## src/rtl/conv_pkg.sv

```systemverilog
// Shared constants for the 5x5 conv sequencer: FSM state encoding, kernel geometry and
// config header word offsets.
package conv_pkg;
  localparam int KNL_DIM    = 5;
  localparam int KNL_SIZE   = 25;
  localparam int KNL_MAXNUM = 16;

  localparam logic [1:0] CFG_NUM_KNLS = 2'd0;
  localparam logic [1:0] CFG_IFMAP_W  = 2'd1;
  localparam logic [1:0] CFG_IFMAP_H  = 2'd2;

  localparam logic [3:0] S_IDLE      = 4'd0;
  localparam logic [3:0] S_CFG_RD    = 4'd1;
  localparam logic [3:0] S_CFG_WAIT  = 4'd2;
  localparam logic [3:0] S_KNL_RD    = 4'd3;
  localparam logic [3:0] S_KNL_WAIT  = 4'd4;
  localparam logic [3:0] S_WIN_RD    = 4'd5;
  localparam logic [3:0] S_WIN_WAIT  = 4'd6;
  localparam logic [3:0] S_PSUM_RD   = 4'd7;
  localparam logic [3:0] S_PSUM_WAIT = 4'd8;
  localparam logic [3:0] S_WR        = 4'd9;
  localparam logic [3:0] S_DONE      = 4'd10;
endpackage

```

## src/rtl/conv_addr_gen.sv

```systemverilog
// Combinational DRAM address generation for config, kernel, ifmap window and ofmap accesses.
// All arithmetic is unsigned and wraps at ADDR_WIDTH bits.
module conv_addr_gen
  import conv_pkg::*;
#(
  parameter int ADDR_WIDTH = 18,
  parameter logic [ADDR_WIDTH-1:0] CFG_BASE   = 18'h0,
  parameter logic [ADDR_WIDTH-1:0] KNL_BASE   = 18'h10,
  parameter logic [ADDR_WIDTH-1:0] IFMAP_BASE = 18'h400,
  parameter logic [ADDR_WIDTH-1:0] OFMAP_BASE = 18'h8000
) (
  input  logic [1:0]            cfg_idx,
  input  logic [8:0]            knl_idx,
  input  logic [7:0]            x,
  input  logic [7:0]            y,
  input  logic [7:0]            w,
  input  logic [7:0]            h,
  input  logic [2:0]            row,
  input  logic [2:0]            col,
  input  logic [4:0]            ch,
  output logic [ADDR_WIDTH-1:0] cfg_addr,
  output logic [ADDR_WIDTH-1:0] knl_addr,
  output logic [ADDR_WIDTH-1:0] win_addr,
  output logic [ADDR_WIDTH-1:0] ofm_addr
);
  logic [ADDR_WIDTH-1:0] w_a, ow_a, oh_a;

  // Output plane is the valid-convolution size: W-4 by H-4.
  assign w_a  = ADDR_WIDTH'(w);
  assign ow_a = ADDR_WIDTH'(w - 8'(KNL_DIM - 1));
  assign oh_a = ADDR_WIDTH'(h - 8'(KNL_DIM - 1));

  assign cfg_addr = CFG_BASE + ADDR_WIDTH'(cfg_idx);
  assign knl_addr = KNL_BASE + ADDR_WIDTH'(knl_idx);
  assign win_addr = IFMAP_BASE + (ADDR_WIDTH'(y) + ADDR_WIDTH'(row)) * w_a
                  + ADDR_WIDTH'(x) + ADDR_WIDTH'(col);
  assign ofm_addr = OFMAP_BASE + ADDR_WIDTH'(ch) * oh_a * ow_a
                  + ADDR_WIDTH'(y) * ow_a + ADDR_WIDTH'(x);
endmodule

```

## src/rtl/conv_sched.sv

```systemverilog
// Layer sequencer for the 5x5 conv datapath: config fetch, kernel/window streaming, ofmap writes.
// Define CONV_ACC_EN to read back each ofmap word as a partial sum before writing it.
module conv_sched
  import conv_pkg::*;
#(
  parameter int DATA_WIDTH = 32,
  parameter int ADDR_WIDTH = 18,
  parameter logic [ADDR_WIDTH-1:0] CFG_BASE   = 18'h0,
  parameter logic [ADDR_WIDTH-1:0] KNL_BASE   = 18'h10,
  parameter logic [ADDR_WIDTH-1:0] IFMAP_BASE = 18'h400,
  parameter logic [ADDR_WIDTH-1:0] OFMAP_BASE = 18'h8000
) (
  input  logic                  clk,
  input  logic                  rst,
  input  logic                  enable,
  input  logic                  dram_valid,
  input  logic [DATA_WIDTH-1:0] data_in,
  output logic [ADDR_WIDTH-1:0] addr_in,
  output logic [ADDR_WIDTH-1:0] addr_out,
  output logic                  dram_en_rd,
  output logic                  dram_en_wr,
  output logic                  en_ld_knl,
  output logic                  en_ld_ifmap,
  output logic                  disable_acc,
  output logic [5:0]            num_knls,
  output logic [4:0]            cnt_ofmap_chnl_ff,
  output logic                  done
);
  function automatic logic [5:0] sat_knls(input logic [DATA_WIDTH-1:0] raw);
    if (raw > DATA_WIDTH'(KNL_MAXNUM)) return 6'(KNL_MAXNUM);
    return raw[5:0];
  endfunction

`ifdef CONV_ACC_EN
  localparam logic [3:0] S_WRITE = S_PSUM_RD;
`else
  localparam logic [3:0] S_WRITE = S_WR;
`endif

  logic [3:0] state;
  logic [1:0] cfg_idx;
  logic [8:0] knl_idx;
  logic [2:0] row, col;
  logic [7:0] x, y, w_r, h_r;
  logic [5:0] num_knls_r;
  logic [4:0] ch;
  logic       disable_acc_r;
  logic [ADDR_WIDTH-1:0] cfg_addr, knl_addr, win_addr, ofm_addr;
  logic [8:0] knl_total;
  logic knl_last, win_last, ch_last, px_last, cfg_bad, wr_fire;

  conv_addr_gen #(
    .ADDR_WIDTH(ADDR_WIDTH), .CFG_BASE(CFG_BASE), .KNL_BASE(KNL_BASE),
    .IFMAP_BASE(IFMAP_BASE), .OFMAP_BASE(OFMAP_BASE)
  ) u_addr_gen (
    .cfg_idx(cfg_idx), .knl_idx(knl_idx), .x(x), .y(y), .w(w_r), .h(h_r),
    .row(row), .col(col), .ch(ch),
    .cfg_addr(cfg_addr), .knl_addr(knl_addr), .win_addr(win_addr), .ofm_addr(ofm_addr)
  );

  assign knl_total = 9'(num_knls_r) * 9'(KNL_SIZE);
  assign knl_last  = (knl_idx == knl_total - 9'd1);
  assign win_last  = (row == 3'(KNL_DIM - 1)) && (col == 3'(KNL_DIM - 1));
  assign ch_last   = (ch == 5'(num_knls_r - 6'd1));
  assign px_last   = (x == w_r - 8'(KNL_DIM)) && (y == h_r - 8'(KNL_DIM));
  // H is still on data_in when the last config word lands, so check it there.
  assign cfg_bad   = (num_knls_r == 6'd0) || (w_r < 8'(KNL_DIM)) ||
                     (data_in[7:0] < 8'(KNL_DIM));

`ifdef CONV_ACC_EN
  assign wr_fire = (state == S_PSUM_WAIT) && dram_valid;
`else
  assign wr_fire = (state == S_WR);
`endif

  always_ff @(posedge clk or posedge rst) begin
    if (rst) begin
      state      <= S_IDLE;
      cfg_idx    <= '0;
      knl_idx    <= '0;
      row        <= '0;
      col        <= '0;
      x          <= '0;
      y          <= '0;
      w_r        <= '0;
      h_r        <= '0;
      num_knls_r <= '0;
      ch         <= '0;
    end else begin
      case (state)
        S_IDLE: if (enable) begin
          state   <= S_CFG_RD;
          cfg_idx <= '0;
          knl_idx <= '0;
          row     <= '0;
          col     <= '0;
          x       <= '0;
          y       <= '0;
          ch      <= '0;
        end
        S_CFG_RD: state <= S_CFG_WAIT;
        S_CFG_WAIT: if (dram_valid) begin
          case (cfg_idx)
            CFG_NUM_KNLS: num_knls_r <= sat_knls(data_in);
            CFG_IFMAP_W:  w_r <= data_in[7:0];
            default:      h_r <= data_in[7:0];
          endcase
          cfg_idx <= cfg_idx + 2'd1;
          if (cfg_idx == CFG_IFMAP_H) state <= cfg_bad ? S_DONE : S_KNL_RD;
          else state <= S_CFG_RD;
        end
        S_KNL_RD: state <= S_KNL_WAIT;
        S_KNL_WAIT: if (dram_valid) begin
          knl_idx <= knl_idx + 9'd1;
          state   <= knl_last ? S_WIN_RD : S_KNL_RD;
        end
        S_WIN_RD: state <= S_WIN_WAIT;
        // Window is column-major: row advances fastest.
        S_WIN_WAIT: if (dram_valid) begin
          if (win_last) begin
            row   <= '0;
            col   <= '0;
            state <= S_WRITE;
          end else begin
            if (row == 3'(KNL_DIM - 1)) begin
              row <= '0;
              col <= col + 3'd1;
            end else begin
              row <= row + 3'd1;
            end
            state <= S_WIN_RD;
          end
        end
        S_PSUM_RD: state <= S_PSUM_WAIT;
        S_PSUM_WAIT, S_WR: if (wr_fire) begin
          if (ch_last) begin
            ch <= '0;
            if (px_last) begin
              state <= S_DONE;
            end else begin
              if (x == w_r - 8'(KNL_DIM)) begin
                x <= '0;
                y <= y + 8'd1;
              end else begin
                x <= x + 8'd1;
              end
              state <= S_WIN_RD;
            end
          end else begin
            ch    <= ch + 5'd1;
            state <= S_WRITE;
          end
        end
        S_DONE: if (!enable) state <= S_IDLE;
        default: state <= S_IDLE;
      endcase
    end
  end

  always_ff @(posedge clk or posedge rst) begin
    if (rst) disable_acc_r <= 1'b0;
`ifdef CONV_ACC_EN
    else     disable_acc_r <= 1'b0;
`else
    else     disable_acc_r <= 1'b1;
`endif
  end

  always_comb begin
    addr_in = '0;
    case (state)
      S_CFG_RD, S_CFG_WAIT:   addr_in = cfg_addr;
      S_KNL_RD, S_KNL_WAIT:   addr_in = knl_addr;
      S_WIN_RD, S_WIN_WAIT:   addr_in = win_addr;
      S_PSUM_RD, S_PSUM_WAIT: addr_in = ofm_addr;
      default:                addr_in = '0;
    endcase
  end

  assign addr_out = (state == S_WR || state == S_PSUM_RD || state == S_PSUM_WAIT) ? ofm_addr : '0;
  assign dram_en_rd = (state == S_CFG_RD) || (state == S_KNL_RD) ||
                      (state == S_WIN_RD) || (state == S_PSUM_RD);
  assign dram_en_wr        = wr_fire;
  assign en_ld_knl         = (state == S_KNL_WAIT) && dram_valid;
  assign en_ld_ifmap       = (state == S_WIN_WAIT) && dram_valid;
  assign disable_acc       = disable_acc_r;
  assign num_knls          = num_knls_r;
  assign cnt_ofmap_chnl_ff = ch;
  assign done              = (state == S_DONE);
endmodule
```

## config.mk

```make
export PLATFORM = asap7
export DESIGN_NAME = conv_sched
export DESIGN_NICKNAME = d
export VERILOG_FILES = /design/src/rtl/conv_pkg.sv /design/src/rtl/conv_addr_gen.sv /design/src/rtl/conv_sched.sv
export SDC_FILE = /design/constraint.sdc
export NUM_CORES = 1
export LEC_CHECK = 0
export ABC_AREA = 1
export BUFFER_PORTS_ARGS = -buffer_cell BUFx2_ASAP7_75t_R
export CORE_MARGIN = 0.5
export CORE_UTILIZATION = 64
export CORNER = BC
export CTS_BUF_LIST = BUFx8_ASAP7_75t_R
export CTS_CLUSTER_DIAMETER = 20
export DETAILED_ROUTE_END_ITERATION = 10
export PLACE_DENSITY = 0.83
export RECOVER_POWER = 50
export SETUP_SLACK_MARGIN = 5.0
export SLEW_MARGIN = 20
export SYNTH_ARGS = -nofsm -noshare
export SYNTH_HDL_FRONTEND = slang
export SYNTH_SLANG_ARGS = --single-unit
```

## constraint.sdc

```tcl
# times in ps, capacitances in fF
create_clock -name clk -period 1335 [get_ports clk]
set_input_delay 66.75 -clock clk [delete_from_list [all_inputs] [get_ports clk]]
set_output_delay 66.75 -clock clk [all_outputs]
set_load 2 [all_outputs]
```

## asap7_excerpts/config.mk

```make
# Excerpt of asap7/config.mk
# A value set with ?= is a default, which the design's own settings replace.
export DONT_USE_CELLS          = *x1p*_ASAP7* *xp*_ASAP7*
export DONT_USE_CELLS          += SDF* ICG*
export IO_PLACER_H             ?= M4
export IO_PLACER_V             ?= M5
export PLACE_DENSITY ?= 0.60
export MIN_ROUTING_LAYER       ?= M2
export MIN_CLK_ROUTING_LAYER   ?= M4
export MAX_ROUTING_LAYER       ?= M7
```

## asap7_excerpts/tech.lef

```lef
# Excerpt of asap7/lef/asap7_tech_1x_201209.lef
LAYER M2
  TYPE ROUTING ;
  DIRECTION HORIZONTAL ;
  WIDTH 0.018 ;
  PITCH 0.045 0.036 ;
END M2
LAYER M3
  TYPE ROUTING ;
  DIRECTION VERTICAL ;
  PITCH 0.036 ;
  WIDTH 0.018 ;
END M3
LAYER M4
  TYPE ROUTING ;
  DIRECTION HORIZONTAL ;
  PITCH 0.048 ;
  WIDTH 0.024 ;
END M4
LAYER M5
  TYPE ROUTING ;
  DIRECTION VERTICAL ;
  PITCH 0.048 ;
  WIDTH 0.024 ;
END M5
LAYER M6
  TYPE ROUTING ;
  DIRECTION HORIZONTAL ;
  PITCH 0.064 ;
  WIDTH 0.032 ;
END M6
LAYER M7
  TYPE ROUTING ;
  DIRECTION VERTICAL ;
  PITCH 0.064 ;
  WIDTH 0.032 ;
  TYPE ROUTING ;
  DIRECTION VERTICAL ;
END M7
# Excerpt of asap7/lef/asap7sc7p5t_28_R_1x_220121a.lef
SITE asap7sc7p5t
  CLASS CORE ;
  SIZE 0.054 BY 0.270 ;
END asap7sc7p5t
```

## asap7_excerpts/setRC.tcl

```tcl
# Excerpt of asap7/setRC.tcl
# kohm/um and fF/um, for estimates until the routed wires are extracted.
set_layer_rc -layer M2 -resistance 4.62311E-02 -capacitance 1.84542E-01
set_layer_rc -layer M3 -resistance 3.63251E-02 -capacitance 1.53955E-01
set_layer_rc -layer M4 -resistance 2.03083E-02 -capacitance 1.89434E-01
set_layer_rc -layer M5 -resistance 1.93005E-02 -capacitance 1.71593E-01
set_layer_rc -layer M6 -resistance 1.18619E-02 -capacitance 1.76146E-01
set_layer_rc -layer M7 -resistance 1.25311E-02 -capacitance 1.47030E-01
set_wire_rc -signal -resistance 3.23151E-02 -capacitance 1.73323E-01
set_wire_rc -clock -resistance 5.13971E-02 -capacitance 1.44549E-01
```

## asap7_excerpts/cells.lib

```liberty
/* Excerpt of the cell library that the flow read, with its values unchanged. It holds, for a
   selection of cell families, the type with the most instances after synthesis (run 1). It also
   covers part of the worst setup path after synthesis (run 1). Some of that path's arcs have their
   delay table, in full. Where several tables fit an arc's edges, the slowest sets its delay; tables
   that set no delay on this path are left out. The other tables are samples, cut to their first
   index points. Units and nominal conditions, the same in each file, are given once. Other cells,
   attributes and tables are omitted. */
/* asap7/lib/NLDM/asap7sc7p5t_INVBUF_RVT_FF_nldm_220122.lib.gz */
library (asap7sc7p5t_INVBUF_RVT_FF_nldm_211120) {
  delay_model : table_lookup;
  capacitive_load_unit (1,ff);
  leakage_power_unit : "1pW";
  time_unit : "1ps";
  voltage_unit : "1V";
  input_threshold_pct_fall : 50;
  input_threshold_pct_rise : 50;
  nom_temperature : 0;
  nom_voltage : 0.77;
  output_threshold_pct_fall : 50;
  output_threshold_pct_rise : 50;
  slew_lower_threshold_pct_fall : 10;
  slew_lower_threshold_pct_rise : 10;
  slew_upper_threshold_pct_fall : 90;
  slew_upper_threshold_pct_rise : 90;
  operating_conditions (PVT_0P77V_0C) {
    process : 1;
    temperature : 0;
    voltage : 0.77;
  }
  cell (INVx1_ASAP7_75t_R) {
    area : 0.04374;
    leakage_power () {
      value : 32.6162;
    }
    pin (Y) {
      direction : output;
      function : "!A";
    }
    pin (A) {
      direction : input;
      capacitance : 0.683716;
    }
  }
}
/* asap7/lib/NLDM/asap7sc7p5t_OA_RVT_FF_nldm_211120.lib.gz */
library (asap7sc7p5t_OA_RVT_FF_nldm_211120) {
  lu_table_template (delay_template_7x7_x1) {
    variable_1 : input_net_transition;
    variable_2 : total_output_net_capacitance;
  }
  cell (OA21x2_ASAP7_75t_R) {
    area : 0.10206;
    pin (Y) {
      direction : output;
      function : "(A1 * B) + (A2 * B)";
      timing () {
        related_pin : "A1";
        timing_sense : positive_unate;
        timing_type : combinational;
        cell_fall (delay_template_7x7_x1) {
          index_1 ("5, 10, 20, 40, 80, 160, 320");
          index_2 ("1.44, 2.88, 5.76, 11.52, 23.04, 46.08, 92.16");
          values ( \
            "16.9888, 19.4744, 23.5925, 30.8285, 44.4644, 71.2803, 124.764", \
            "18.0556, 20.5361, 24.6566, 31.9028, 45.534, 72.3642, 125.871", \
            "20.2547, 22.7275, 26.8179, 34.0033, 47.6281, 74.5127, 127.923", \
            "23.7309, 26.284, 30.5035, 37.8566, 51.5199, 78.3427, 131.831", \
            "29.0106, 31.7012, 36.047, 43.5237, 57.2979, 84.1206, 137.581", \
            "36.7434, 39.6477, 44.2654, 51.9074, 65.7758, 92.7177, 146.326", \
            "48.0763, 51.3305, 56.2412, 64.256, 78.4745, 105.434, 158.912" \
          );
        }
      }
    }
    pin (A1) {
      direction : input;
      capacitance : 0.618357;
    }
    pin (A2) {
      direction : input;
      capacitance : 0.64849;
    }
    pin (B) {
      direction : input;
      capacitance : 0.636321;
    }
  }
}
/* asap7/lib/NLDM/asap7sc7p5t_SIMPLE_RVT_FF_nldm_211120.lib.gz */
library (asap7sc7p5t_SIMPLE_RVT_FF_nldm_250407) {
  lu_table_template (delay_template_7x7) {
    variable_1 : input_net_transition;
    variable_2 : total_output_net_capacitance;
  }
  power_lut_template (power_template_7x7) {
    variable_1 : input_transition_time;
    variable_2 : total_output_net_capacitance;
  }
  cell (FAx1_ASAP7_75t_R) {
    area : 0.20412;
    pin (CON) {
      direction : output;
      function : "(!A * !B) + (!A * !CI) + (!B * !CI)";
    }
    pin (SN) {
      direction : output;
      function : "(A * B * !CI) + (A * !B * CI) + (!A * B * CI) + (!A * !B * !CI)";
      timing () {
        related_pin : "CON";
        timing_sense : negative_unate;
        timing_type : combinational_fall;
        when : "(A * B * !CI)";
        cell_fall (delay_template_7x7) {
          index_1 ("5, 10, 20, 40, 80, 160, 320");
          index_2 ("0.72, 1.44, 2.88, 5.76, 11.52, 23.04, 46.08");
          values ( \
            "7.15194, 9.48993, 14.0492, 23.0792, 41.0455, 76.9459, 148.735", \
            "8.70379, 11.0591, 15.6481, 24.691, 42.6825, 78.641, 150.401", \
            "10.9948, 13.9784, 18.8342, 27.9217, 45.9407, 81.909, 153.672", \
            "13.8285, 17.8343, 24.2401, 34.3816, 52.4539, 88.3954, 160.232", \
            "17.2182, 22.5335, 31.1232, 44.5893, 65.3944, 101.455, 173.248", \
            "21.0474, 28.0809, 39.5553, 57.6479, 85.2604, 127.301, 199.539", \
            "24.6668, 33.987, 49.1395, 73.3389, 110.231, 166.331, 251.124" \
          );
        }
      }
    }
    pin (A) {
      direction : input;
      capacitance : 2.04328;
    }
    pin (B) {
      direction : input;
      capacitance : 2.24198;
    }
    pin (CI) {
      direction : input;
      capacitance : 1.65129;
    }
  }
  cell (NOR2x1_ASAP7_75t_R) {
    area : 0.08748;
    cell_leakage_power : 45.8729;
    leakage_power () {
      value : 45.8729;
    }
    pin (Y) {
      direction : output;
      function : "(!A * !B)";
      timing () {
        related_pin : "B";
        timing_sense : negative_unate;
        timing_type : combinational;
        cell_fall (delay_template_7x7) {
          index_1 ("5, 10, 20, 40, 80, 160, 320");
          index_2 ("0.72, 1.44, 2.88, 5.76, 11.52, 23.04, 46.08");
          values ( \
            "5.76459, 7.58798, 11.061, 17.8188, 31.1867, 57.8425, 111.108", \
            "7.09374, 9.07232, 12.5792, 19.3799, 32.7821, 59.4597, 112.744", \
            "8.81029, 11.4265, 15.6103, 22.5113, 35.9617, 62.696, 115.993", \
            "11.1162, 14.5169, 20.0074, 28.5541, 42.3803, 69.1332, 122.453", \
            "14.1667, 18.6409, 25.8586, 37.1815, 54.4579, 82.1005, 135.469", \
            "18.2503, 24.149, 33.5791, 48.4299, 71.3225, 106.142, 161.47", \
            "23.5388, 31.4111, 43.8414, 63.4648, 93.5587, 139.744, 209.659" \
          );
        }
      }
      internal_power () {
        related_pin : "B";
        rise_power (power_template_7x7) {
          index_1 ("5, 10, 20");
          index_2 ("0.72, 1.44, 2.88");
          values ( \
            "0.582777, 0.596245, 0.607077", \
            "0.567803, 0.578972, 0.593691", \
            "0.565157, 0.570824, 0.580211" \
          );
        }
      }
    }
    pin (A) {
      direction : input;
      capacitance : 1.08944;
    }
    pin (B) {
      direction : input;
      capacitance : 1.10419;
    }
  }
  cell (XOR2x2_ASAP7_75t_R) {
    area : 0.16038;
    cell_leakage_power : 157.72;
    leakage_power () {
      value : 157.72;
    }
    pin (Y) {
      direction : output;
      function : "(A * !B) + (!A * B)";
      internal_power () {
        related_pin : "B";
        rise_power (power_template_7x7) {
          index_1 ("5, 10, 20");
          index_2 ("1.44, 2.88, 5.76");
          values ( \
            "1.3127, 1.32641, 1.34903", \
            "1.30027, 1.31675, 1.33465", \
            "1.29323, 1.30869, 1.32874" \
          );
        }
      }
    }
    pin (A) {
      direction : input;
      capacitance : 0.995826;
    }
    pin (B) {
      direction : input;
      capacitance : 1.08174;
    }
  }
}
```

The excerpt's cells in the synthesized netlist (run 1)
{ "synth_cells_by_type": {"columns": ["cell_type", "count", "total_area_um2"], "rows": [
  ["INVx1", 485, 21.214],
  ["NOR2x1", 293, 25.632],
  ["XOR2x2", 243, 38.972],
  ["FAx1", 216, 44.090],
  ["OA21x2", 56, 5.715],
  ["types not in the excerpt (48)", 1021, 124.324],
  ["all cells", 2314, 259.947]
]} }

Worst setup path after synthesis (run 1), arc by arc
Ideal clock, no wire load.
{ "synth_path_start": {"path_kind": "reg2out", "launch_clock_arrival_ps": 0.0} }
{ "synth_arcs": {"columns": ["cell_type", "arc", "edges", "input_slew_ps", "fanout", "output_load_fF", "arc_delay_ps"], "rows": [
  ["DFFASRHQNx1", "CLK->QN", "rise->fall", 0.0, 1, 2.60, 44.0],
  ["BUFx12f", "A->Y", "fall->fall", 25.3, 10, 11.38, 19.8],
  ["NAND2x2", "A->Y", "fall->rise", 9.8, 4, 7.12, 17.1],
  ["NOR2x2", "B->Y", "rise->fall", 26.6, 2, 2.91, 12.6],
  ["INVx1", "A->Y", "fall->rise", 16.7, 3, 2.18, 12.8],
  ["AND2x2", "A->Y", "rise->rise", 16.9, 4, 4.42, 21.7],
  ["NOR2x1", "B->Y", "rise->fall", 17.2, 1, 2.24, 13.0],
  ["FAx1", "B->CON", "fall->rise", 19.1, 1, 0.68, 18.8],
  ["FAx1", "CON->SN", "rise->fall", 25.7, 1, 0.68, 11.6],
  ["INVx1", "A->Y", "fall->rise", 20.4, 1, 1.65, 12.3],
  ["FAx1", "CI->SN", "rise->fall", 15.1, 1, 0.68, 28.6],
  ["INVx1", "A->Y", "fall->rise", 19.4, 1, 2.24, 13.9],
  ["(+28 left out)", null, null, null, null, null, null],
  ["INVx1", "A->Y", "rise->fall", 9.4, 1, 0.62, 5.5],
  ["OA21x2", "A1->Y", "fall->fall", 5.9, 1, 1.24, 16.8],
  ["AOI21x1", "B->Y", "fall->rise", 7.6, 2, 2.02, 11.8],
  ["NOR2x1", "B->Y", "rise->fall", 24.3, 1, 0.62, 8.9],
  ["OA21x2", "A1->Y", "fall->fall", 11.7, 2, 2.06, 19.5],
  ["INVx1", "A->Y", "fall->rise", 9.7, 1, 1.33, 8.3],
  ["NAND3x1", "C->Y", "rise->fall", 10.7, 1, 1.08, 8.5],
  ["NAND2x1", "B->Y", "fall->rise", 13.0, 1, 1.70, 11.5],
  ["XOR2x1", "A->Y", "rise->rise", 15.8, 2, 2.56, 20.8],
  ["INVx2", "A->Y", "rise->fall", 21.7, 1, 2.11, 8.5],
  ["NOR2x2", "A->Y", "fall->rise", 10.2, 2, 2.87, 10.1],
  ["NOR3x1", "A->Y", "rise->fall", 14.4, 1, 2.00, 12.6]
]} }
{ "synth_capture": {"t_arrival_ps": 999.7, "t_required_ps": 1268.2, "slack_ps": 268.6} }

==> flow_summary_export.csv, run 1 <==
group,metric,value,unit
route,ant_nets,0,
setup_path,r2r_cells,16,
setup_path,startpoint_type,"register",
clock_network,numClockSinks,64,
timing,hold_viol,0,
route,wire_per_inst,2.14,µm
job,cap_violations,1,
setup_path,path_depth,49,
synth,yosysWarningCount,1,
clock_network,cts_made_buffers,9,
timing,worstMarginPinSlew,432,ps
synth,synth.cell_area,260,µm²
setup_path,r2r_start,"w_r[2]$_DFFE_PP0P_",
setup_path,worstPathArrival,1174,ps
global_route,grt_usage,0.150,
setup_path,worstSetupStartpoint,"h_r[2]$_DFFE_PP0P_",
timing,finalClockSkew,2.86,ps
final_layout,regArea,24.3,µm²
timing,holdWs,40.3,ps
clock_network,ctsResizeCount,0,
synth,yosys.area_share.adder,0.175,
setup_path,critPathSlowestCell,"DFFASRHQNx1",
placed_design,dp_hpwl,4.73,mm
placed_design,routabilityCongestion,0.603,
synth,synth_area_leader_cell,"FAx1",
timing,fin_crit_sh,0.930,
route,routed_wl,5.48,mm
final_layout,diodes,0,
final_layout,post-route-util,0.671,
clock_network,holdBufCountCts,0,
synth,synthArstFlopShare,1.00,
setup_path,endpoint,"addr_out[17]",
route,first_pass_iters,4,
clock_network,cts_setup_buffers,0,
clock_network,clock_latency,41,ps
synth,ys_top_cells_by_area,"FAx1 (17%), XOR2x2 (15%), NOR2x1 (9.9%)",
synth,synth_area_per_cell,0.112,µm²
setup_path,cp_slowest_stage_delay,76,ps
synth,synth-simple-area-share,0.280,
setup_path,r2r_setup_slack,766,ps
setup_path,worstPathMaxFanout,10,
timing,rsz0062_at_grt,"no",
synth,synth_ff_type,"DFFASRHQNx1",
die,num_rows,74,
clock_network,clock_path_buffers,2,
die,start_util,0.648,
route,vias,18600,
timing,tns,0,ps
timing,max_slew_margin,-0.351,
setup_path,cpLargestDelayFamily,"adder cells",
placed_design,port_buffers,87,
route,viasPerCell,7.27,
synth,synth_xor_area_frac,0.183,
setup_path,critPathKind,"reg2out",
synth,ys_types,53,
final_layout,nets,2655,
status,status,"finished with violations",
clock_network,cts_tree,"done",
timing,max_freq,806,MHz
die,io_pins,89,
die,die_area,447,µm²
setup_path,required,1268,ps
global_route,grt_pass1_wl,8.80,mm
global_route,grt_pass1_vias,17700,
worst_hold_path,hold_start,"data_in[7]",
final_layout,drive_above_1_share,0.288,
die,core,401,µm²
synth,netlist_instances,2314,
route,drc_errors,0,
timing,drv_slew,65,
timing,finalCriticalPeriod,1241,ps
status,violations,"capacitance limit, slew limit",
clock_network,h-tree-depth,3,
synth,synth_seq_cells,64,
setup_path,end_kind,"output port",
synth,ys_seq_area_frac,0.0933,
setup_path,worst-path-buf-inv,13,
synth,synth_comb_area_leader,"simple AND/OR/NAND/NOR gates",
worst_hold_path,hp-class,"in2reg",
final_layout,area_growth,3.64,%
global_route,overflow,0,
global_route,grt_max_degree,65,
route,first_iter_violations,455,
setup_path,rr_endpoint,"y[4]$_DFFE_PP0P_",
timing,setup_viol,0,
synth,yosys.area.top_type_share,0.170,
clock_network,cts_root_buf,"BUFx8",
die,fp.dieH,21.2,µm
final_layout,multi_input_area,207,µm²
clock_network,cts.reportedPaths.clkPinSlew,13,ps
synth,synth-compound-area-share,0.158,
die,die_w,21.2,µm
final_layout,fillers,2061,
-- cells in the final DEF (no fill, tap or decap), types with 6 or more instances in the layout --
master       count
INVx1          486
NOR2x1         293
XOR2x2         243
FAx1           216
AND2x2         162
NAND2x1        150
AO21x1          97
BUFx2           87
AND3x1          81
OAI21x1         67
TIEHIx1         65
DFFASRHQNx1     64
AOI21x1         61
OA21x2          56
XNOR2x2         46
AO32x1          20
AO22x1          17
NAND2x2         16
NAND3x1         15
AOI22x1         14
OA211x2         13
NOR3x1          11
NOR2x2          11
MAJx2           11
OR2x2           10
AO221x1         10
BUFx8           10
INVx2            8
OR4x1            8
OAI22x1          7
AND5x1           6
OR5x1            6
-- layout make-up --
cell class / count / area share
Multi-Input combinational cell: 1675 / 0.769
Sequential cell: 64 / 0.0901
Inverter: 496 / 0.0813
Timing Repair Buffer: 91 / 0.0248
Tap cell: 148 / 0.0160
Tie cell: 66 / 0.0107
Clock buffer: 10 / 0.00649
Clock inverter: 6 / 0.00189
-- through the flow --
step	cells	setup WS, ps	instance area (µm²)
floorplan	2378	269	263
global placement	2537	82.8	267
detailed placement	2537	51.9	267
CTS	2553	5.54	269
global route	2556	46.8	269
finish	2556	94.0	269
-- sequential cells by signal, indices dropped and copies added (netlist names) --
name,count
cfg_idx,2
cnt_ofmap_chnl_ff,5
col,3
disable_acc,1
h_r,8
knl_idx,9
num_knls,5
row,3
state,4
w_r,8
x,8
y,8
-- cell usage after synthesis (60+ instances only) --
master	n
INVx1	485
DFFASRHQNx1	64
FAx1	216
BUFx2	60
AND3x1	81
NAND2x1	150
AOI21x1	61
OAI21x1	67
AO21x1	97
NOR2x1	293
XOR2x2	243
AND2x2	162
-- worst min path at each step --
stage,slack (ps),to,cells past startpoint
final,40,h_r[7]$_DFFE_PP0P_,2
after global routing,39,h_r[7]$_DFFE_PP0P_,2
after CTS,40,h_r[7]$_DFFE_PP0P_,2
after detailed placement,47,knl_idx[3]$_DFFE_PP0P_,2
after global placement,47,knl_idx[3]$_DFFE_PP0P_,2
after floorplan,46,knl_idx[3]$_DFFE_PP0P_,2
-- cells by family (layout without fill, tap and decap cells) --
logic type,Yosys count,count (layout)
compound gates,371,371
xor+xnor,296,296
fa+ha+maj,227,227
buf+inv,573,603
flops,64,64
other cells,2,66
simple gates,781,781
-- metal layers --
metal / part of all wire / wire length (µm) / vias up / GRT usage
M4: 0.13 / 722 / 82 / 0.0264
M7: 0 / 0 / - / 0
M6: 0.00037 / 2 / 0 / 0
M2: 0.32 / 1740 / 10400 / 0.348
M5: 0.011 / 59 / 2 / 0.0142
M1: - / - / 6720 / -
M3: 0.54 / 2950 / 1352 / 0.335
Power of run 1 is not shown: default switching activity piles up to over one toggle a cycle in this logic, so the estimate is an artifact.
==> run 2, diff against run 1 <==
Settings changed: ABC_AREA 1 to default, CAP_MARGIN from default to 25, PLACE_DENSITY 0.83 to 0.84.
==> run 2 against run 1 <==
The flow still finishes with violations (capacitance limit, slew limit). Setup slack lost 55 ps. Clock-buffer cell count decreased by 1. Synthesized area is 3.1% lower. Via count shrank 2.5%. Utilization decreased by 0.63 points. Cell count decreased by 7.3%.
==> flow_summary_export.csv, run 2 <==
group,metric,value,unit
status,status,"finished with violations",
status,violations,"capacitance limit, slew limit",
global_route,grt_pass1_vias,16800,
timing,max_freq,772,MHz
clock_network,numClockSinks,64,
clock_network,holdBufCountCts,0,
final_layout,diodes,0,
worst_hold_path,hp-class,"in2reg",
synth,ys_seq_area_frac,0.0963,
final_layout,final_common_cell,"INVx1",
setup_path,required,1268,ps
synth,synth_area_leader_cell,"FAx1",
global_route,grt_pass1_wl,8.36,mm
synth,yosys.area.top_type_share,0.175,
clock_network,cts_made_buffers,9,
route,wl_m3,2.85,mm
synth,synth_most_common_cell,"INVx1",
synth,ys_types,46,
setup_path,critPathSlowestCell,"DFFASRHQNx1",
clock_network,clock_latency,41,ps
synth,synth-simple-area-share,0.248,
route,first_pass_iters,6,
route,m2Wirelength,1.68,mm
clock_network,cts_tree,"done",
synth,synth_comb_area_leader,"simple AND/OR/NAND/NOR gates",
final_layout,layout_common_cells,"INVx1 (374), XNOR2x2 (236), FAx1 (216)",
timing,finalClockSkew,2.87,ps
placed_design,port_buffers,87,
synth,yosysWarningCount,1,
route,wire_per_inst,2.22,µm
die,core,390,µm²
timing,worstMarginPinSlew,420,ps
placed_design,routabilityCongestion,0.618,
die,fp.dieH,20.8,µm
worst_hold_path,hold_start,"data_in[1]",
timing,tns,0,ps
timing,hold_viol,0,
route,ant_nets,0,
route,routed_wl,5.26,mm
setup_path,startpoint_type,"register",
setup_path,critPathKind,"reg2out",
route,first_iter_violations,514,
synth,synth_seq_cells,64,
clock_network,cts.reportedPaths.clkPinSlew,13,ps
synth,netlist_instances,2172,
timing,rsz0062_at_grt,"no",
route,drc_errors,0,
clock_network,clock_path_buffers,2,
synth,synth-compound-area-share,0.124,
placed_design,dp_hpwl,4.23,mm
final_layout,largest_reg_flops,9,
setup_path,r2r_start,"w_r[2]$_DFFE_PP0P_",
synth,synth.cell_area,252,µm²
die,die_area,434,µm²
final_layout,drive_above_1_share,0.395,
synth,synth_area_per_cell,0.116,µm²
final_layout,nets,2471,
global_route,grt_max_degree,65,
die,io_pins,89,
die,die_w,20.8,µm
setup_path,worstPathMaxFanout,18,
synth,synth_ff_type,"DFFASRHQNx1",
route,dr_wl_m4,665,µm
setup_path,worstSetupStartpoint,"h_r[2]$_DFFE_PP0P_",
synth,yosys.area_share.adder,0.214,
setup_path,end_kind,"output port",
route,vias,18100,
global_route,grt_usage,0.147,
final_layout,fillers,1900,
route,viasPerCell,7.65,
final_layout,area_growth,2.82,%
timing,setup_viol,0,
clock_network,cts_root_buf,"BUFx8",
setup_path,worstPathArrival,1229,ps
job,cap_violations,1,
timing,finalCriticalPeriod,1296,ps
setup_path,cp_slowest_stage_delay,61,ps
die,start_util,0.647,
synth,synthArstFlopShare,1.00,
synth,ys_top_cells_by_area,"FAx1 (18%), XNOR2x2 (15%), DFFASRHQNx1 (9.6%)",
die,num_rows,73,
timing,max_slew_margin,-0.312,
setup_path,path_common_cell,"XNOR2x2",
synth,ys_top_cells_by_count,"INVx1 (371), XNOR2x2 (236), FAx1 (216)",
timing,drv_slew,65,
clock_network,h-tree-depth,3,
final_layout,largest-register,"knl_idx",
synth,synth_xor_area_frac,0.214,
timing,fin_crit_sh,0.971,
global_route,overflow,0,
-- run 2: changes by cell type after synthesis, moves of 43 or more --
cell / delta
XOR2x2: -155
XNOR2x2: +190
NOR2x1: -165
OAI21x1: -43
OR2x2: +50
INVx1: -114
MAJx2: +63
BUFx2: +64
OR3x1: +59
-- run 2: worst max-delay path, delay by kind of cell (launching register included) --
kind / cells / cell delay, ps
XOR/XNOR: 19 / 449
buffers and inverters: 7 / 122
AO/OA/AOI/OAI: 2 / 46
adder cells (fa/ha/maj): 13 / 423
flip-flops: 1 / 61
AND/OR/NAND/NOR: 4 / 77
-- run 2: metal layers --
metal / share of wire / vias to the layer above / GRT usage
M7: 0 / - / 0
M6: 0 / 0 / 0
M5: 0.013 / 0 / 0.0153
M4: 0.13 / 89 / 0.0247
M3: 0.54 / 1434 / 0.329
M2: 0.32 / 10300 / 0.342
M1: - / 6340 / -
-- run 2: worst paths after layout --
| check | to | slack, ps | cells past startpoint |
|---|---|---|---|
| hold / removal | num_knls[1]$_DFFE_PP0P_ | 43 | 2 |
| hold reg to reg | cfg_idx[1]$_DFFE_PP0P_ | 45 | 1 |
| min in group asynchronous | cnt_ofmap_chnl_ff[3]$_DFFE_PP0P_ | 116 | 2 |
| setup reg to reg | y[7]$_DFFE_PP0P_ | 844 | 15 |
| setup / recovery | addr_out[17] | 39 | 45 |
| max in group asynchronous | disable_acc$_DFF_PP0_ | 1140 | 2 |
-- run 2: logic make-up (layout without fill, tap and decap cells) --
logic type	after synthesis	in the layout
simple gates	696	696
buf+inv	505	493
xor+xnor	335	335
fa+ha+maj	290	290
compound gates	280	280
flops	64	64
other cells	2	66
-- run 2: timing repair --
item	in CTS	in global routing
hold endpoints to repair	0	0
gates resized for setup	0	0
endpoints found under the setup margin	0	2
setup buffers	0	3
-- run 2: layout make-up --
type,instances,area [µm²],share of cell area
Multi-Input combinational cell,1601,201,0.778
Tie cell,66,2.89,0.0111
Timing Repair Buffer,103,7.74,0.0299
Clock buffer,9,1.57,0.00608
Sequential cell,64,24.3,0.0937
Clock inverter,7,0.481,0.00186
Inverter,374,16.4,0.0634
Tap cell,146,4.26,0.0164
-- run 2: per-stage QoR --
step / hold WS (ps) / cells / utilization / instance area [µm²] / worst slack [ps]
2_1_floorplan: 42.1 / 2236 / - / 255 / 169
3_3_place_gp: 44.2 / 2351 / 0.659 / 257 / 97.0
3_5_place_dp: 45.0 / 2351 / 0.659 / 257 / 78.8
4_1_cts: 42.7 / 2367 / 0.664 / 259 / 31.9
5_1_grt: 42.5 / 2370 / 0.665 / 259 / 5.87
6_report: 42.7 / 2370 / 0.665 / 259 / 39.3
Power of run 2 is left out for the same reason.
==> run 3, diff against run 2 <==
Settings changed: SYNTH_HIERARCHICAL from default to 1, SYNTH_MINIMUM_KEEP_SIZE from default to 0.
==> run 3 against run 2 <==
Non-clock buffer count shrank 7. Fmax increased by 1.0%. Register-to-register slack better by 81 ps. Design area shrank 0.46%. Via count grew 2.1%. The flow now finishes without violations. Sequential cell count is the same. Critical endpoint is now addr_in[17].
==> flow_summary_export.csv, run 3 <==
group,metric,value,unit
clock_network,h-tree-depth,3,
clock_network,cts.reportedPaths.clkPinSlew,13,ps
final_layout,fin_cells,2408,
die,die_w,20.9,µm
timing,setup_slack,52.6,ps
timing,drv_slew,0,
synth,synth_seq_cells,64,
synth,synthArstFlopShare,1.00,
route,wire_per_inst,2.14,µm
timing,finalClockSkew,3.05,ps
synth,netlist_instances,2219,
job,cap_violations,0,
global_route,grt_max_degree,65,
global_route,grt_usage,0.144,
placed_design,pre_cts_slack,94.2,ps
route,routed_wl,5.14,mm
placed_design,dp_hpwl,4.12,mm
setup_path,critPathSlowestCell,"FAx1",
route,ant_nets,0,
final_layout,diodes,0,
setup_path,critPathKind,"reg2out",
route,first_iter_violations,473,
timing,tns,0,ps
setup_path,cp_slowest_stage_delay,100,ps
route,vias,18500,
die,io_pins,89,
clock_network,clock_latency,41,ps
route,dr_wl_m4,649,µm
timing,finalCriticalPeriod,1282,ps
worst_hold_path,hp-class,"in2async",
final_layout,largest_reg_flops,9,
timing,hold_viol,0,
die,start_util,0.648,
synth,ys_top_cells_by_count,"INVx1 (404), AND2x2 (242), FAx1 (200), XNOR2x2 (200), NAND2x1 (144)",
final_layout,nets,2493,
timing,worstMarginPinSlew,219,ps
timing,setup_viol,0,
clock_network,cts_tree,"done",
timing,max_freq,780,MHz
setup_path,rr_endpoint,"state[2]$_DFFE_PP0P_",
die,num_rows,73,
synth,synth.cell_area,253,µm²
die,fp.dieH,20.9,µm
synth,synth_area_per_cell,0.114,µm²
setup_path,worstPathArrival,1216,ps
final_layout,drive_above_1_share,0.371,
synth,yosys.area.top_type_share,0.161,
global_route,grt_pass1_vias,17300,
setup_path,r2r_cells,13,
setup_path,startpoint_type,"register",
setup_path,r2r_start,"num_knls[1]$_DFFE_PP0P_",
setup_path,worstPathMaxFanout,16,
synth,ys_seq_area_frac,0.0959,
final_layout,area_growth,1.90,%
global_route,grt_pass1_wl,8.32,mm
placed_design,post-place-cells,2388,
route,m2Wirelength,1.65,mm
setup_path,required,1268,ps
clock_network,cts_made_buffers,9,
placed_design,routabilityCongestion,0.624,
setup_path,end_kind,"output port",
route,dr.max_layer_used,"M6",
timing,fin_crit_sh,0.961,
route,wl_m3,2.79,mm
clock_network,numClockSinks,64,
clock_network,cts_root_buf,"BUFx8",
route,first_pass_iters,4,
synth,ys_top_cells_by_area,"FAx1 (16%), XNOR2x2 (13%), DFFASRHQNx1 (9.6%)",
placed_design,port_buffers,87,
synth,ys_types,57,
final_layout,final_common_cell,"INVx1",
timing,max_slew_margin,0.316,
synth,synth_area_leader_cell,"FAx1",
die,core,391,µm²
synth,yosysWarningCount,33,
route,viasPerCell,7.69,
global_route,overflow,0,
final_layout,layout_common_cells,"INVx1 (406), AND2x2 (242), XNOR2x2 (200), FAx1 (200), NAND2x1 (144)",
synth,synth_most_common_cell,"INVx1",
clock_network,clock_path_buffers,2,
synth,synth_ff_type,"DFFASRHQNx1",
die,die_area,436,µm²
setup_path,r2r_setup_slack,925,ps
final_layout,largest-register,"knl_idx",
route,drc_errors,0,
status,status,"finished clean",
timing,rsz0062_at_grt,"no",
[run 3: cell count changes after synthesis, moves of 36 or more]
cell     delta
XNOR2x2    -36
OR2x2      -39
NOR2x1     -82
AND2x2     +43
AO21x1     +39
[run 3: metrics by stage]
step                instance area (µm²)   util  hold slack, ps
global placement                    256  0.654            40.0
detailed placement                  256  0.654            41.1
CTS                                 258  0.659            41.3
floorplan                           257      -            39.0
global route                        258  0.660            22.5
finish                              258  0.660            24.0
[run 3: area by class of cell]
class | count | area [µm²]
clock buffers | 9 | 1.57
clock inverters | 7 | 0.467
fillers | 2011 | 133
inverters | 407 | 17.8
multi-input cells | 1588 | 198
flip-flops and latches | 64 | 24.3
well taps | 146 | 4.26
tie cells | 91 | 3.98
repair buffers | 96 | 7.09
[run 3: cell families after synthesis]
kind of cell,after synthesis,share of synthesized area
compound gates,354,0.161
xor+xnor,285,0.181
fa+ha+maj,267,0.196
buf+inv,564,0.120
flops,64,0.0959
other cells,3,0.000519
simple gates,682,0.246
[run 3: timing repair]
| item | CTS | global route |
|---|---|---|
| setup buffers | 0 | 2 |
| setup endpoints to repair | 0 | 1 |
| hold buffers | 0 | 0 |
| resized for setup | 0 | 0 |
[run 3: worst max path at each step]
stage,from,endpoint,slack (ps),cells past startpoint
after floorplan,cnt_ofmap_chnl_ff[0]$_DFFE_PP0P_,addr_in[17],216,40
after global placement,h_r[2]$_DFFE_PP0P_,addr_in[17],114,41
after detailed placement,h_r[2]$_DFFE_PP0P_,addr_in[17],94,41
after CTS,h_r[2]$_DFFE_PP0P_,addr_in[17],49,41
after global routing,h_r[2]$_DFFE_PP0P_,addr_in[17],7,39
final,h_r[2]$_DFFE_PP0P_,addr_in[17],53,39
[run 3: layer usage]
layer  up-vias  global-route usage
M5           4              0.0120
M6           0                   0
M2       10400               0.334
M3        1393               0.319
M7           -                   0
M4          72              0.0270
M1        6625                   -
[run 3: critical path: cells and delay by family (launching register included)]
kind | cells | cell delay [ps]
buf+inv | 9 | 198
simple gates | 3 | 74
xor+xnor | 5 | 139
fa+ha+maj | 20 | 652
compound gates | 2 | 48
flops | 1 | 52
Power of run 3 is left out for the same reason.
